File: src/rtl/clb_cfg_pkg.sv
// Shared constants, field layout and FSM state type for the CLB configuration loader.
// Build option CLB_CFG_PARITY_EN appends an odd-parity bit to every frame.
package clb_cfg_pkg;

  localparam int CFG_W_DEF = 37;
  localparam int CNT_W_DEF = 8;

  localparam logic [7:0] PREAMBLE = 8'hB2;

`ifdef CLB_CFG_PARITY_EN
  localparam int PAR_BITS = 1;
`else
  localparam int PAR_BITS = 0;
`endif

  // Field layout of the configuration word, LSB offsets; the mux-select field is sent first.
  localparam int FF_OFS    = 0;
  localparam int FF_W      = 1;
  localparam int COMB_OFS  = 1;
  localparam int COMB_W    = 2;
  localparam int LUT_OFS   = 3;
  localparam int LUT_W     = 16;
  localparam int DQ_OFS    = 19;
  localparam int DQ_W      = 2;
  localparam int INSEL_OFS = 21;
  localparam int INSEL_W   = 6;
  localparam int MUX_OFS   = 27;
  localparam int MUX_W     = 10;

  // Prefixed so the error state does not collide with the ERR port.
  typedef enum logic [2:0] {
    S_HUNT,
    S_COUNT,
    S_FRAME,
    S_STALL,
    S_DRAIN,
    S_ERR
  } cfg_state_e;

endpackage

File: src/rtl/clb_cfg_frame_shift.sv
// Frame deserialiser: data shift register, bit counter and running parity.
// With CLB_CFG_PARITY_EN the last bit of each frame is an odd-parity bit, not data.
module clb_cfg_frame_shift
  import clb_cfg_pkg::*;
#(
  parameter int CFG_W = CFG_W_DEF
) (
  input  logic             clk,
  input  logic             rst_n,
  input  logic             shift_en,
  input  logic             din,
  output logic             frame_done,
  output logic             parity_ok,
  output logic [CFG_W-1:0] frame_word,
  output logic [CFG_W-1:0] held_word
);

  localparam int FB = CFG_W + PAR_BITS;
  localparam int BW = $clog2(FB + 1);

  logic [BW-1:0]    bit_cnt_reg;
  logic [BW-1:0]    bit_cnt_next;
  logic [CFG_W-1:0] shift_reg;
  logic [CFG_W-1:0] shift_next;
  logic             last_bit;
  logic             data_en;

  genvar gi;
  assign shift_next[0] = din;
  generate
    for (gi = 1; gi < CFG_W; gi++) begin : g_shift
      assign shift_next[gi] = shift_reg[gi-1];
    end
  endgenerate

  assign last_bit     = (bit_cnt_reg == BW'(FB - 1));
  assign bit_cnt_next = last_bit ? '0 : bit_cnt_reg + BW'(1);
  assign frame_done   = shift_en && last_bit;
  assign held_word    = shift_reg;

`ifdef CLB_CFG_PARITY_EN
  logic par_reg;

  // The parity bit never enters the data register, so it already holds the word.
  assign data_en    = shift_en && !last_bit;
  assign parity_ok  = par_reg ^ din;
  assign frame_word = shift_reg;

  always_ff @(posedge clk or negedge rst_n) begin
    if (!rst_n) begin
      par_reg <= 1'b0;
    end else if (shift_en) begin
      par_reg <= last_bit ? 1'b0 : (par_reg ^ din);
    end
  end
`else
  // Last data bit bypasses the register so the word can be loaded on its own edge.
  assign data_en    = shift_en;
  assign parity_ok  = 1'b1;
  assign frame_word = shift_next;
`endif

  always_ff @(posedge clk or negedge rst_n) begin
    if (!rst_n) begin
      bit_cnt_reg <= '0;
      shift_reg   <= '0;
    end else begin
      if (shift_en) bit_cnt_reg <= bit_cnt_next;
      if (data_en)  shift_reg   <= shift_next;
    end
  end

endmodule

File: src/rtl/clb_cfg_loader.sv
// Serial CLB configuration loader: preamble hunt, frame count, frames out on valid/ready.
// Build option CLB_CFG_PARITY_EN enables per-frame odd parity and the sticky ERR state.
module clb_cfg_loader
  import clb_cfg_pkg::*;
#(
  parameter int CFG_W = CFG_W_DEF,
  parameter int CNT_W = CNT_W_DEF
) (
  input  logic             K,
  input  logic             RSTN,
  input  logic             DIN,
  input  logic             DIN_EN,
  output logic             DIN_RDY,
  output logic [CFG_W-1:0] CFG_DATA,
  output logic [CNT_W-1:0] CFG_ADDR,
  output logic             CFG_VALID,
  input  logic             CFG_READY,
  output logic             BUSY,
  output logic             DONE,
  output logic             ERR
);

  localparam int CB = $clog2(CNT_W);

  cfg_state_e       state_reg, state_next;
  logic [7:0]       win_reg, win_next;
  logic [CB-1:0]    cbit_reg, cbit_next;
  logic [CNT_W-1:0] n_reg, n_next;
  logic [CNT_W-1:0] idx_reg, idx_next;
  logic [CNT_W-1:0] addr_reg, addr_next;
  logic [CFG_W-1:0] data_reg, data_next;
  logic             valid_reg, valid_next;
  logic             done_reg, done_next;
  logic             err_reg, err_next;

  logic             accept;
  logic             shift_en;
  logic             hold_free;
  logic             load_en;
  logic [CFG_W-1:0] load_word;
  logic             frame_done;
  logic             parity_ok;
  logic [CFG_W-1:0] frame_word;
  logic [CFG_W-1:0] held_word;

  assign DIN_RDY   = (state_reg == S_HUNT) || (state_reg == S_COUNT) || (state_reg == S_FRAME);
  assign accept    = DIN_EN && DIN_RDY;
  assign shift_en  = accept && (state_reg == S_FRAME);
  // The hold register can take a word on the same edge it hands one off.
  assign hold_free = !valid_reg || CFG_READY;

  clb_cfg_frame_shift #(
    .CFG_W(CFG_W)
  ) u_shift (
    .clk       (K),
    .rst_n     (RSTN),
    .shift_en  (shift_en),
    .din       (DIN),
    .frame_done(frame_done),
    .parity_ok (parity_ok),
    .frame_word(frame_word),
    .held_word (held_word)
  );

  always_comb begin
    state_next = state_reg;
    win_next   = win_reg;
    cbit_next  = cbit_reg;
    n_next     = n_reg;
    idx_next   = idx_reg;
    addr_next  = addr_reg;
    data_next  = data_reg;
    valid_next = valid_reg;
    done_next  = 1'b0;
    err_next   = err_reg;
    load_en    = 1'b0;
    load_word  = '0;

    if (valid_reg && CFG_READY) valid_next = 1'b0;

    case (state_reg)
      S_HUNT: begin
        if (accept) begin
          win_next = {win_reg[6:0], DIN};
          if (win_next == PREAMBLE) begin
            state_next = S_COUNT;
            win_next   = '0;
            cbit_next  = '0;
          end
        end
      end
      S_COUNT: begin
        if (accept) begin
          n_next    = {n_reg[CNT_W-2:0], DIN};
          cbit_next = cbit_reg + CB'(1);
          if (cbit_reg == CB'(CNT_W - 1)) begin
            cbit_next = '0;
            if (n_next == '0) begin
              done_next  = 1'b1;
              state_next = S_HUNT;
            end else begin
              idx_next   = '0;
              state_next = S_FRAME;
            end
          end
        end
      end
      S_FRAME: begin
        if (frame_done) begin
          if (!parity_ok) begin
            err_next   = 1'b1;
            state_next = S_ERR;
          end else if (hold_free) begin
            load_en   = 1'b1;
            load_word = frame_word;
          end else begin
            state_next = S_STALL;
          end
        end
      end
      S_STALL: begin
        if (valid_reg && CFG_READY) begin
          load_en   = 1'b1;
          load_word = held_word;
        end
      end
      S_DRAIN: begin
        if (valid_reg && CFG_READY) begin
          done_next  = 1'b1;
          state_next = S_HUNT;
        end
      end
      default: ;
    endcase

    if (load_en) begin
      valid_next = 1'b1;
      data_next  = load_word;
      addr_next  = idx_reg;
      if (idx_reg == n_reg - CNT_W'(1)) begin
        state_next = S_DRAIN;
      end else begin
        idx_next   = idx_reg + CNT_W'(1);
        state_next = S_FRAME;
      end
    end
  end

  always_ff @(posedge K or negedge RSTN) begin
    if (!RSTN) begin
      state_reg <= S_HUNT;
      win_reg   <= '0;
      cbit_reg  <= '0;
      n_reg     <= '0;
      idx_reg   <= '0;
      addr_reg  <= '0;
      data_reg  <= '0;
      valid_reg <= 1'b0;
      done_reg  <= 1'b0;
      err_reg   <= 1'b0;
    end else begin
      state_reg <= state_next;
      win_reg   <= win_next;
      cbit_reg  <= cbit_next;
      n_reg     <= n_next;
      idx_reg   <= idx_next;
      addr_reg  <= addr_next;
      data_reg  <= data_next;
      valid_reg <= valid_next;
      done_reg  <= done_next;
      err_reg   <= err_next;
    end
  end

  assign CFG_DATA  = data_reg;
  assign CFG_ADDR  = addr_reg;
  assign CFG_VALID = valid_reg;
  assign BUSY      = (state_reg != S_HUNT);
  assign DONE      = done_reg;
  assign ERR       = err_reg;

endmodule

File: config.mk
export PLATFORM = asap7
export DESIGN_NAME = clb_cfg_loader
export DESIGN_NICKNAME = d
export VERILOG_FILES = /design/src/rtl/clb_cfg_pkg.sv /design/src/rtl/clb_cfg_frame_shift.sv /design/src/rtl/clb_cfg_loader.sv
export SDC_FILE = /design/constraint.sdc
export NUM_CORES = 1
export LEC_CHECK = 0
export BUFFER_PORTS_ARGS = -buffer_cell BUFx2_ASAP7_75t_R
export CAP_MARGIN = 15
export CELL_PAD_IN_SITES_DETAIL_PLACEMENT = 0
export CELL_PAD_IN_SITES_GLOBAL_PLACEMENT = 1
export CORE_ASPECT_RATIO = 1.25
export CORE_MARGIN = 2
export CORE_UTILIZATION = 53
export CORNER = WC
export DETAILED_ROUTE_END_ITERATION = 12
export GPL_TIMING_DRIVEN = 1
export PLACE_DENSITY = 0.88
export SYNTH_ARGS = -nofsm -noshare
export SYNTH_HDL_FRONTEND = slang
export SYNTH_HIERARCHICAL = 1
export SYNTH_MINIMUM_KEEP_SIZE = 0
export SYNTH_SLANG_ARGS = --single-unit
File: constraint.sdc
# times in ps, capacitances in fF
create_clock -name K -period 1527 [get_ports K]
set_clock_uncertainty 10 [all_clocks]
set_input_delay 381.75 -clock K [delete_from_list [all_inputs] [get_ports K]]
set_output_delay 381.75 -clock K [all_outputs]
set_load 1 [all_outputs]
==> results.py, run 1 <==
metrics = {
    "sta": {
        "hold_viol": 0,
        "finalCriticalPeriod_ps": 906.5,
        "max_freq_mhz": 1103,
        "finalMaxSlewViolations": 0,
        "worst_slew_pin_slew_ps": 253.2,
        "layout_worst_path_cycle_share_pct": 59.36,
        "max-slew-margin-rel_pct": 20.87,
        "setup_viol": 0,
        "finalSetupTns_ps": 0,
        "grt_setup_unrepaired": "false",
    },
    "placement": {
        "place_inst": 850,
        "gp_congestion": 0.5622,
        "dp_hpwl_microns": 1119,
        "portBuffers": 54,
    },
    "setup_path": {
        "crit_path_top_delay_cell": "NOR2x1",
        "cp_top_family": "simple AND/OR/NAND/NOR gates",
        "cp_num_buf_inv": 2,
        "crit_path_end_kind": "flip-flop",
        "start_kind": "input port",
        "crit_type": "input port to flip-flop",
        "crit_chain": "BUFx2 -> AND2x2 -> AND5x1 -> AND3x1 -> AND5x1 -> NOR2x1 -> BUFx2 -> AND3x1 -> OR3x1",
        "arrival_ps": 997,
        "cpPeakStageDelay_ps": 118,
        "cp_max_fo": 26,
        "cp.required_ps": 1617,
    },
    "pwr": {
        "power-per-cell-area_mw_per_mm2": 2489,
        "total_leakage_power_nw": 1047,
        "peakVddDrop_mv": 0.8410,
        "p_total_mw": 0.2537,
    },
    "die": {
        "rows": 53,
        "io_pins": 55,
        "die_height_microns": 18.55,
        "coreArea_sq_um": 165.4,
        "design.die.area_sq_um": 290.2,
        "die-width_microns": 15.64,
        "start_util_pct": 54.31,
    },
    "finish": {
        "synthToLayoutAreaGrowth_pct": 13.49,
        "final_common_cell": "TIEHIx1",
        "final_cells": 878,
        "mostFrequentLayoutCells": "TIEHIx1, DFFASRHQNx1, INVx1",
        "antenna_cells": 0,
        "final_core_util_pct": 61.64,
        "layout-drive-gt1-share_pct": 25.26,
        "nNetsFinal": 768,
    },
    "status": {
        "status": "completed",
    },
    "cts": {
        "ctsHoldBuffers": 0,
        "clk_pin_slew_ps": 21,
        "cts_buffers": 17,
        "cts.sinks": 120,
        "htree_levels": 4,
        "cts_setup_buffers": 0,
        "clock_latency_ps": 122,
        "cts_tree": "done",
        "cts.path.max_buffers": 2,
        "cts_root_buf": "BUFx4",
        "ctsResizeCount": 0,
    },
    "detailed_routing": {
        "m2Wirelength_microns": 577,
        "drt_iter0_drc": 116,
        "drt_wl_total_microns": 1623,
        "wl_per_cell_microns": 1.849,
        "dr.pass1.iters": 4,
        "dr_wl_m4_microns": 143,
        "vias": 5937,
        "vias_per_cell": 6.762,
        "drc": 0,
        "top_layer": "M6",
        "ant_nets": 0,
        "m3WireLength_microns": 863,
    },
    "yosys": {
        "synth_cell_type_count": 34,
        "seq_area_frac_synth_pct": 50.65,
        "netlist_area_sq_um": 89.81,
        "yosys_register_bits": 120,
        "yosysWarningCount": 33,
        "synth_cells": 639,
        "avgSynthCellArea_sq_um": 0.1406,
    },
    "grt": {
        "grt_pass1_wl_microns": 2635,
        "grt_max_degree": 77,
        "grt_usage_pct": 6.871,
        "grt_pass1_vias": 5477,
        "grt_overflow": 0,
    },
    "hold_path": {
        "min_path_type": "flip-flop to flip-flop",
    },
    "job": {
        "cap_violations": 0,
    },
}
## worst register-to-register path, delay by kind of cell, from the launching register on
family	cells	stage delay, ps
AND/OR/NAND/NOR	8	555
flip-flops	1	171
buffers and inverters	1	113
## Yosys cell counts
cell	n	share of area, %
XNOR2x1	4	0.78
XOR2x2	3	0.54
AOI22x1	1	0.16
OA21x2	66	7.5
OAI21x1	4	0.52
AO31x2	1	0.26
BUFx2	69	5.6
BUFx6f	3	0.49
AOI211x1	2	0.39
OA211x2	6	0.78
AO21x1	51	5.0
TIEHIx1	2	0.097
INVx2	3	0.19
INVx3	1	0.081
NOR3x1	2	0.36
OR5x1	3	0.39
OR4x1	9	1.0
OR3x1	17	1.7
INVx1	114	5.6
DFFASRHQNx1	120	51
AND3x1	17	1.7
AND5x2	1	0.32
XNOR2x2	4	0.71
OAI22x1	4	0.65
AND5x1	4	0.52
NOR2x1	10	0.97
AOI21x1	9	1.2
AND4x1	4	0.45
BUFx3	1	0.097
AO21x2	8	0.91
OR2x2	2	0.19
AND2x2	13	1.3
NAND2x1	44	4.3
AO32x1	37	4.8
## per-layer routing
layer  up-vias  global-route usage [%]
M6           0                       0
M1        2215                       -
M2        3352                   14.79
M3         320                   14.50
M7           -                       0
M4          48                   2.257
M5           2                   1.896
## final timing paths
kind                                          start                                 to  slack, ps  depth (start not counted)
max                                          DIN_EN           state_reg[1]$_DFFE_PN0P_        621                          9
min                                 ERR$_DFFE_PN0P_                    ERR$_DFFE_PN0P_         70                          1
max reg2reg                state_reg[0]$_DFFE_PN0P_           state_reg[1]$_DFFE_PN0P_        665                          9
min reg2reg                         ERR$_DFFE_PN0P_                    ERR$_DFFE_PN0P_         70                          1
max in group asynchronous                      RSTN             win_reg[5]$_DFFE_PN0P_        998                          2
min in group asynchronous                      RSTN  u_shift/held_word[24]$_DFFE_PN0P_        285                          1
## stage by stage
step	cell area [sq um]	setup WS (ps)	hold WS (ps)
global route	101.9	603.9	72.72
floorplan	95.02	679.8	68.20
finish	101.9	620.5	70.41
CTS	101.9	624.1	71.37
global placement	96.96	523.3	71.82
detailed placement	96.96	506.0	70.54
## report_power, final
part | total, mW | leakage, nW | switching [mW] | internal, mW
logic | 0.0682 | 679 | 0.0335 | 0.0340
clock network | 0.0780 | 99.4 | 0.0269 | 0.0510
registers | 0.107 | 268 | 0.0204 | 0.0867
## logic make-up after synthesis
kind of cell           share of synthesized area, %
XOR/XNOR                                      2.029
buffers and inverters                         12.01
AND/OR/NAND/NOR                               13.10
other                                       0.09740
flip-flops                                    50.65
AO/OA/AOI/OAI                                 22.11
## layout make-up
cell class | instances | area, sq um
Tie cell | 121 | 5.293
Multi-Input combinational cell | 326 | 33.45
Timing Repair Buffer | 59 | 4.403
Sequential cell | 120 | 45.49
Inverter | 118 | 5.234
Clock inverter | 1 | 0.07290
Fill cell | 880 | 63.44
Tap cell | 106 | 3.091
Clock buffer | 27 | 4.899
(Power assumes the default switching activity.)
==> inputs of run 2 (changes only) <==
Settings changed: CORE_UTILIZATION 53 to 49, PLACE_DENSITY 0.88 to 0.83.
Clock period 1527 ps to 850 ps, I/O delays scaled along.
==> run 2 against run 1 <==
Total power grew 79%. Sequential share of layout area shrank 0.17 points. Register-to-register slack lost 560 ps. First-iteration DRC count grew 47%. Largest power group unchanged. Sequential cell count is the same. Highest routed layer is now M5. Final area grew 0.39%. Cell count grew 1.1%. Critical path type is now flip-flop to flip-flop.
==> results.py, run 2 (synthesized netlist as in run 1, its figures left out) <==
metrics = {
    "finish": {
        "final_core_util_pct": 57.22,
        "synthToLayoutAreaGrowth_pct": 13.93,
        "antenna_cells": 0,
        "final_common_cell": "TIEHIx1",
        "layout-drive-gt1-share_pct": 25.84,
        "mostFrequentLayoutCells": "TIEHIx1, DFFASRHQNx1, INVx1",
        "nNetsFinal": 770,
    },
    "die": {
        "coreArea_sq_um": 178.8,
        "die-width_microns": 16.11,
        "die_height_microns": 19.14,
        "design.die.area_sq_um": 308.3,
        "start_util_pct": 50.22,
        "io_pins": 55,
        "rows": 55,
    },
    "detailed_routing": {
        "dr.pass1.iters": 4,
        "ant_nets": 0,
        "vias_per_cell": 6.677,
        "drt_iter0_drc": 170,
        "m3WireLength_microns": 861,
        "dr_wl_m4_microns": 147,
        "vias": 5929,
        "wl_per_cell_microns": 1.818,
        "m2Wirelength_microns": 575,
        "drc": 0,
        "drt_wl_total_microns": 1614,
    },
    "setup_path": {
        "crit_start": "state_reg[1]$_DFFE_PN0P_",
        "rr_startpoint": "state_reg[1]$_DFFE_PN0P_",
        "cpMostUsedCell": "AND3x1",
        "crit_type": "flip-flop to flip-flop",
        "start_kind": "flip-flop",
        "reg2reg_depth": 10,
        "rrSetupSlack_ps": 102,
        "crit_path_end_kind": "flip-flop",
        "cp_max_fo": 16,
        "r2r_end": "idx_reg[4]$_DFF_PN0_",
        "crit_chain": "INVx2 -> AND3x1 -> AND2x2 -> AND5x1 -> AND3x1 -> AND5x1 -> OR2x2 -> AND3x1 -> OA21x2 -> AO21x2",
        "cp.required_ps": 929,
        "crit_path_top_delay_cell": "DFFASRHQNx1",
        "arrival_ps": 827,
        "cpPeakStageDelay_ps": 134,
    },
    "cts": {
        "cts.path.max_buffers": 2,
        "cts_root_buf": "BUFx4",
        "cts_setup_buffers": 0,
        "clk_pin_slew_ps": 21,
        "ctsResizeCount": 0,
        "cts_tree": "done",
        "clock_latency_ps": 123,
        "cts_buffers": 17,
        "htree_levels": 4,
        "cts.sinks": 120,
        "ctsHoldBuffers": 0,
    },
    "sta": {
        "fin_ws_ps": 102.2,
        "layout_worst_path_cycle_share_pct": 87.97,
        "setup_viol": 0,
        "max-slew-margin-rel_pct": 9.653,
        "finalCriticalPeriod_ps": 747.8,
        "whs_ps": 72.48,
        "worst_slew_pin_slew_ps": 289.1,
        "finalSetupTns_ps": 0,
        "grt_setup_unrepaired": "false",
        "hold_viol": 0,
        "max_freq_mhz": 1337,
        "finalMaxSlewViolations": 0,
    },
    "pwr": {
        "peakVddDrop_mv": 1.337,
        "power_frac_comb_pct": 27.4,
        "power-per-cell-area_mw_per_mm2": 4442,
        "internal_power_mw": 0.3022,
        "swShare_pct": 33.27,
        "p_total_mw": 0.4545,
        "p_clk_share_pct": 30.8,
        "total_leakage_power_nw": 1050,
        "p_sw_mw": 0.1512,
        "seqPwrFrac_pct": 41.8,
    },
    "placement": {
        "gp_congestion": 0.5253,
        "pre_cts_ws_ps": 105.9,
        "dp_hpwl_microns": 1125,
        "portBuffers": 54,
    },
    "hold_path": {
        "hp-start": "ERR$_DFFE_PN0P_",
        "hold_path_depth": 1,
        "whs_endpoint": "ERR$_DFFE_PN0P_",
        "min_path_type": "flip-flop to flip-flop",
    },
    "job": {
        "cap_violations": 0,
    },
    "grt": {
        "grt_overflow": 0,
        "grt_pass1_vias": 5479,
        "grt_usage_pct": 6.551,
        "grt_max_degree": 77,
        "grt_pass1_wl_microns": 2680,
    },
    "status": {
        "status": "completed",
    },
}
## run 2: how the worst max path moves through the flow
stage                                end  cells after the start
finish              idx_reg[4]$_DFF_PN0_                     10
global route        idx_reg[4]$_DFF_PN0_                     10
CTS                 idx_reg[4]$_DFF_PN0_                     10
detailed placement  idx_reg[4]$_DFF_PN0_                      9
global placement    idx_reg[4]$_DFF_PN0_                      9
floorplan           idx_reg[2]$_DFF_PN0_                      8
## run 2: per-layer routing
layer / GRT usage (%) / share of wire [%] / vias to the layer above
M3: 13.97 / 53 / 333
M2: 13.99 / 36 / 3323
M6: 0 / 0 / 0
M7: 0 / 0 / -
M1: - / - / 2223
M4: 2.321 / 9.1 / 50
M5: 1.580 / 1.9 / 0
## run 2: cell type report
type                       instances  area (sq um)
multi-input combinational        326         33.45
sequential                       120         45.49
fill                             931         76.50
timing repair buffer              61         4.578
inverter                         118         5.234
tap                              110         3.208
tie                              121         5.293
clock buffer                      22         4.272
clock inverter                    10        0.8019
## run 2: per-stage QoR
step / cell area [sq um] / instances
floorplan: 95.02 / 758
global placement: 97.25 / 856
detailed placement: 97.25 / 856
CTS: 102.3 / 888
global route: 102.3 / 888
finish: 102.3 / 888
## run 2: power groups by stage
stage	sequential (mW)	clock [mW]	combinational [mW]
3_5_place_dp	0.192	0	0.123
4_1_cts	0.190	0.141	0.124
3_3_place_gp	0.191	0	0.121
2_1_floorplan	0.186	0	0.133
6_report	0.190	0.140	0.125
5_1_grt	0.193	0.146	0.132
## run 2: worst max-delay path, delay by kind of cell (launching register included)
| family | cells | cell delay (ps) |
|---|---|---|
| AND/OR/NAND/NOR | 7 | 469 |
| flip-flops | 1 | 134 |
| AO/OA/AOI/OAI | 2 | 55 |
| buffers and inverters | 1 | 43 |
==> inputs of run 3 (changes only) <==
Settings changed: RECOVER_POWER set to 100.
==> run 3 against run 2 <==
The run now ends with slew limit unresolved. Sequential power barely moved. Register-to-register slack lost 18 ps. First-iteration DRC count rose by 1.2%. Utilization shrank 0.090 points. Die area did not move. Routed wire length is 0.12% higher. Critical path type unchanged. Largest cell class unchanged.
==> results.py, run 3 (synthesized netlist as in run 1, its figures left out) <==
metrics = {
    "status": {
        "status": "finished with violations",
        "violations": "slew limit",
    },
    "grt": {
        "grt_pass1_vias": 5479,
        "grt_pass1_wl_microns": 2680,
        "grt_usage_pct": 6.551,
        "grt_overflow": 0,
        "grt_max_degree": 77,
    },
    "die": {
        "design.die.area_sq_um": 308.3,
        "io_pins": 55,
        "die_height_microns": 19.14,
        "coreArea_sq_um": 178.8,
        "die-width_microns": 16.11,
        "start_util_pct": 50.22,
        "rows": 55,
    },
    "sta": {
        "fin_ws_ps": 84.73,
        "max_freq_mhz": 1307,
        "finalMaxSlewViolations": 154,
        "worst_slew_pin_slew_ps": 547.1,
        "layout_worst_path_cycle_share_pct": 90.03,
        "grt_setup_unrepaired": "false",
        "setup_viol": 0,
        "finalSetupTns_ps": 0,
        "finalCriticalPeriod_ps": 765.3,
        "hold_viol": 0,
        "max-slew-margin-rel_pct": -70.96,
    },
    "cts": {
        "cts_tree": "done",
        "ctsHoldBuffers": 0,
        "ctsResizeCount": 0,
        "htree_levels": 4,
        "cts.sinks": 120,
        "clk_pin_slew_ps": 22,
        "cts_buffers": 17,
        "cts_root_buf": "BUFx4",
        "clock_latency_ps": 123,
        "cts.path.max_buffers": 2,
        "cts_setup_buffers": 0,
    },
    "finish": {
        "multi_input_area_sq_um": 33.45,
        "final_common_cell": "TIEHIx1",
        "layout-drive-gt1-share_pct": 25.71,
        "final_core_util_pct": 57.13,
        "nFillCells": 932,
        "antenna_cells": 0,
        "nNetsFinal": 770,
        "seq_area_sq_um": 45.49,
        "mostFrequentLayoutCells": "TIEHIx1, DFFASRHQNx1, INVx1",
        "synthToLayoutAreaGrowth_pct": 13.75,
    },
    "setup_path": {
        "crit_type": "flip-flop to flip-flop",
        "cp_max_fo": 76,
        "start_kind": "flip-flop",
        "crit_path_end_kind": "flip-flop",
        "arrival_ps": 843,
        "cp.required_ps": 927,
    },
    "pwr": {
        "total_leakage_power_nw": 1043,
        "p_clk_share_pct": 30.7,
        "p_total_mw": 0.4553,
        "swShare_pct": 33.22,
        "internal_power_mw": 0.3030,
        "seqPwrFrac_pct": 41.8,
        "p_sw_mw": 0.1512,
        "peakVddDrop_mv": 1.333,
        "power-per-cell-area_mw_per_mm2": 4456,
        "power_frac_comb_pct": 27.5,
    },
    "placement": {
        "gp_congestion": 0.5253,
        "portBuffers": 54,
        "pre_cts_ws_ps": 105.9,
        "dp_hpwl_microns": 1125,
    },
    "detailed_routing": {
        "drt_iter0_drc": 172,
        "drt_wl_total_microns": 1616,
        "m2Wirelength_microns": 580,
        "wl_per_cell_microns": 1.820,
        "m3WireLength_microns": 865,
        "dr_wl_m4_microns": 140,
        "vias": 5912,
        "vias_per_cell": 6.658,
        "ant_nets": 0,
        "dr.pass1.iters": 4,
        "drc": 0,
    },
    "job": {
        "cap_violations": 0,
    },
    "hold_path": {
        "min_path_type": "flip-flop to flip-flop",
    },
}
run 3: cell count changes in the layout (fill, tap and decap cells not counted):
| cell | change |
|---|---|
| INVx1 | +1 |
| BUFx2 | +3 |
| INVx3 | -1 |
| BUFx5 | -3 |
run 3: metal layers:
layer | share of wire, % | global-route usage, %
M5 | 1.8 | 1.580
M2 | 36 | 13.99
M3 | 54 | 13.97
M4 | 8.7 | 2.321
M7 | 0 | 0
M6 | 0 | 0
run 3: layout make-up:
cell class,count,share of cell area (%)
multi-input combinational,326,32.74
inverter,118,5.095
sequential,120,44.53
timing repair buffer,61,4.353
tie,121,5.181
clock buffer,22,4.182
clock inverter,10,0.7849
tap,110,3.140
run 3: worst max-delay path: stages (launching register included):
cell and delay, ps:
DFFASRHQNx1 134, INVx2 42, AND3x1 56, AND2x2 38
BUFx2 201, INVx2 94, OR4x1 84, OA21x2 45
NOR2x1 18
run 3: power groups by stage:
| stage | registers [mW] | clock network (mW) | logic [mW] |
|---|---|---|---|
| after floorplan | 0.186 | 0 | 0.133 |
| after global placement | 0.191 | 0 | 0.121 |
| after detailed placement | 0.192 | 0 | 0.123 |
| after CTS | 0.190 | 0.141 | 0.124 |
| after global routing | 0.193 | 0.146 | 0.133 |
| final | 0.190 | 0.140 | 0.125 |
run 3: through the flow:
stage	instances	hold slack, ps	area [sq um]
floorplan	758	68.20	95.02
global placement	856	72.73	97.25
detailed placement	856	71.76	97.25
CTS	888	72.54	102.3
global route	888	75.94	102.2
finish	888	72.48	102.2
run 3: final timing paths:
kind / start / endpoint / slack [ps] / depth (start not counted)
worst max-delay path: state_reg[1]$_DFFE_PN0P_ / u_shift/bit_cnt_reg[4]$_DFFE_PN0P_ / 85 / 8
worst min-delay path: ERR$_DFFE_PN0P_ / ERR$_DFFE_PN0P_ / 72 / 1
worst max register to register: state_reg[1]$_DFFE_PN0P_ / u_shift/bit_cnt_reg[4]$_DFFE_PN0P_ / 85 / 8
worst min register to register: ERR$_DFFE_PN0P_ / ERR$_DFFE_PN0P_ / 72 / 1
max in group asynchronous: RSTN / CFG_DATA[33]$_DFFE_PN0P_ / 300 / 2
min in group asynchronous: RSTN / CFG_DATA[25]$_DFFE_PN0P_ / 200 / 1
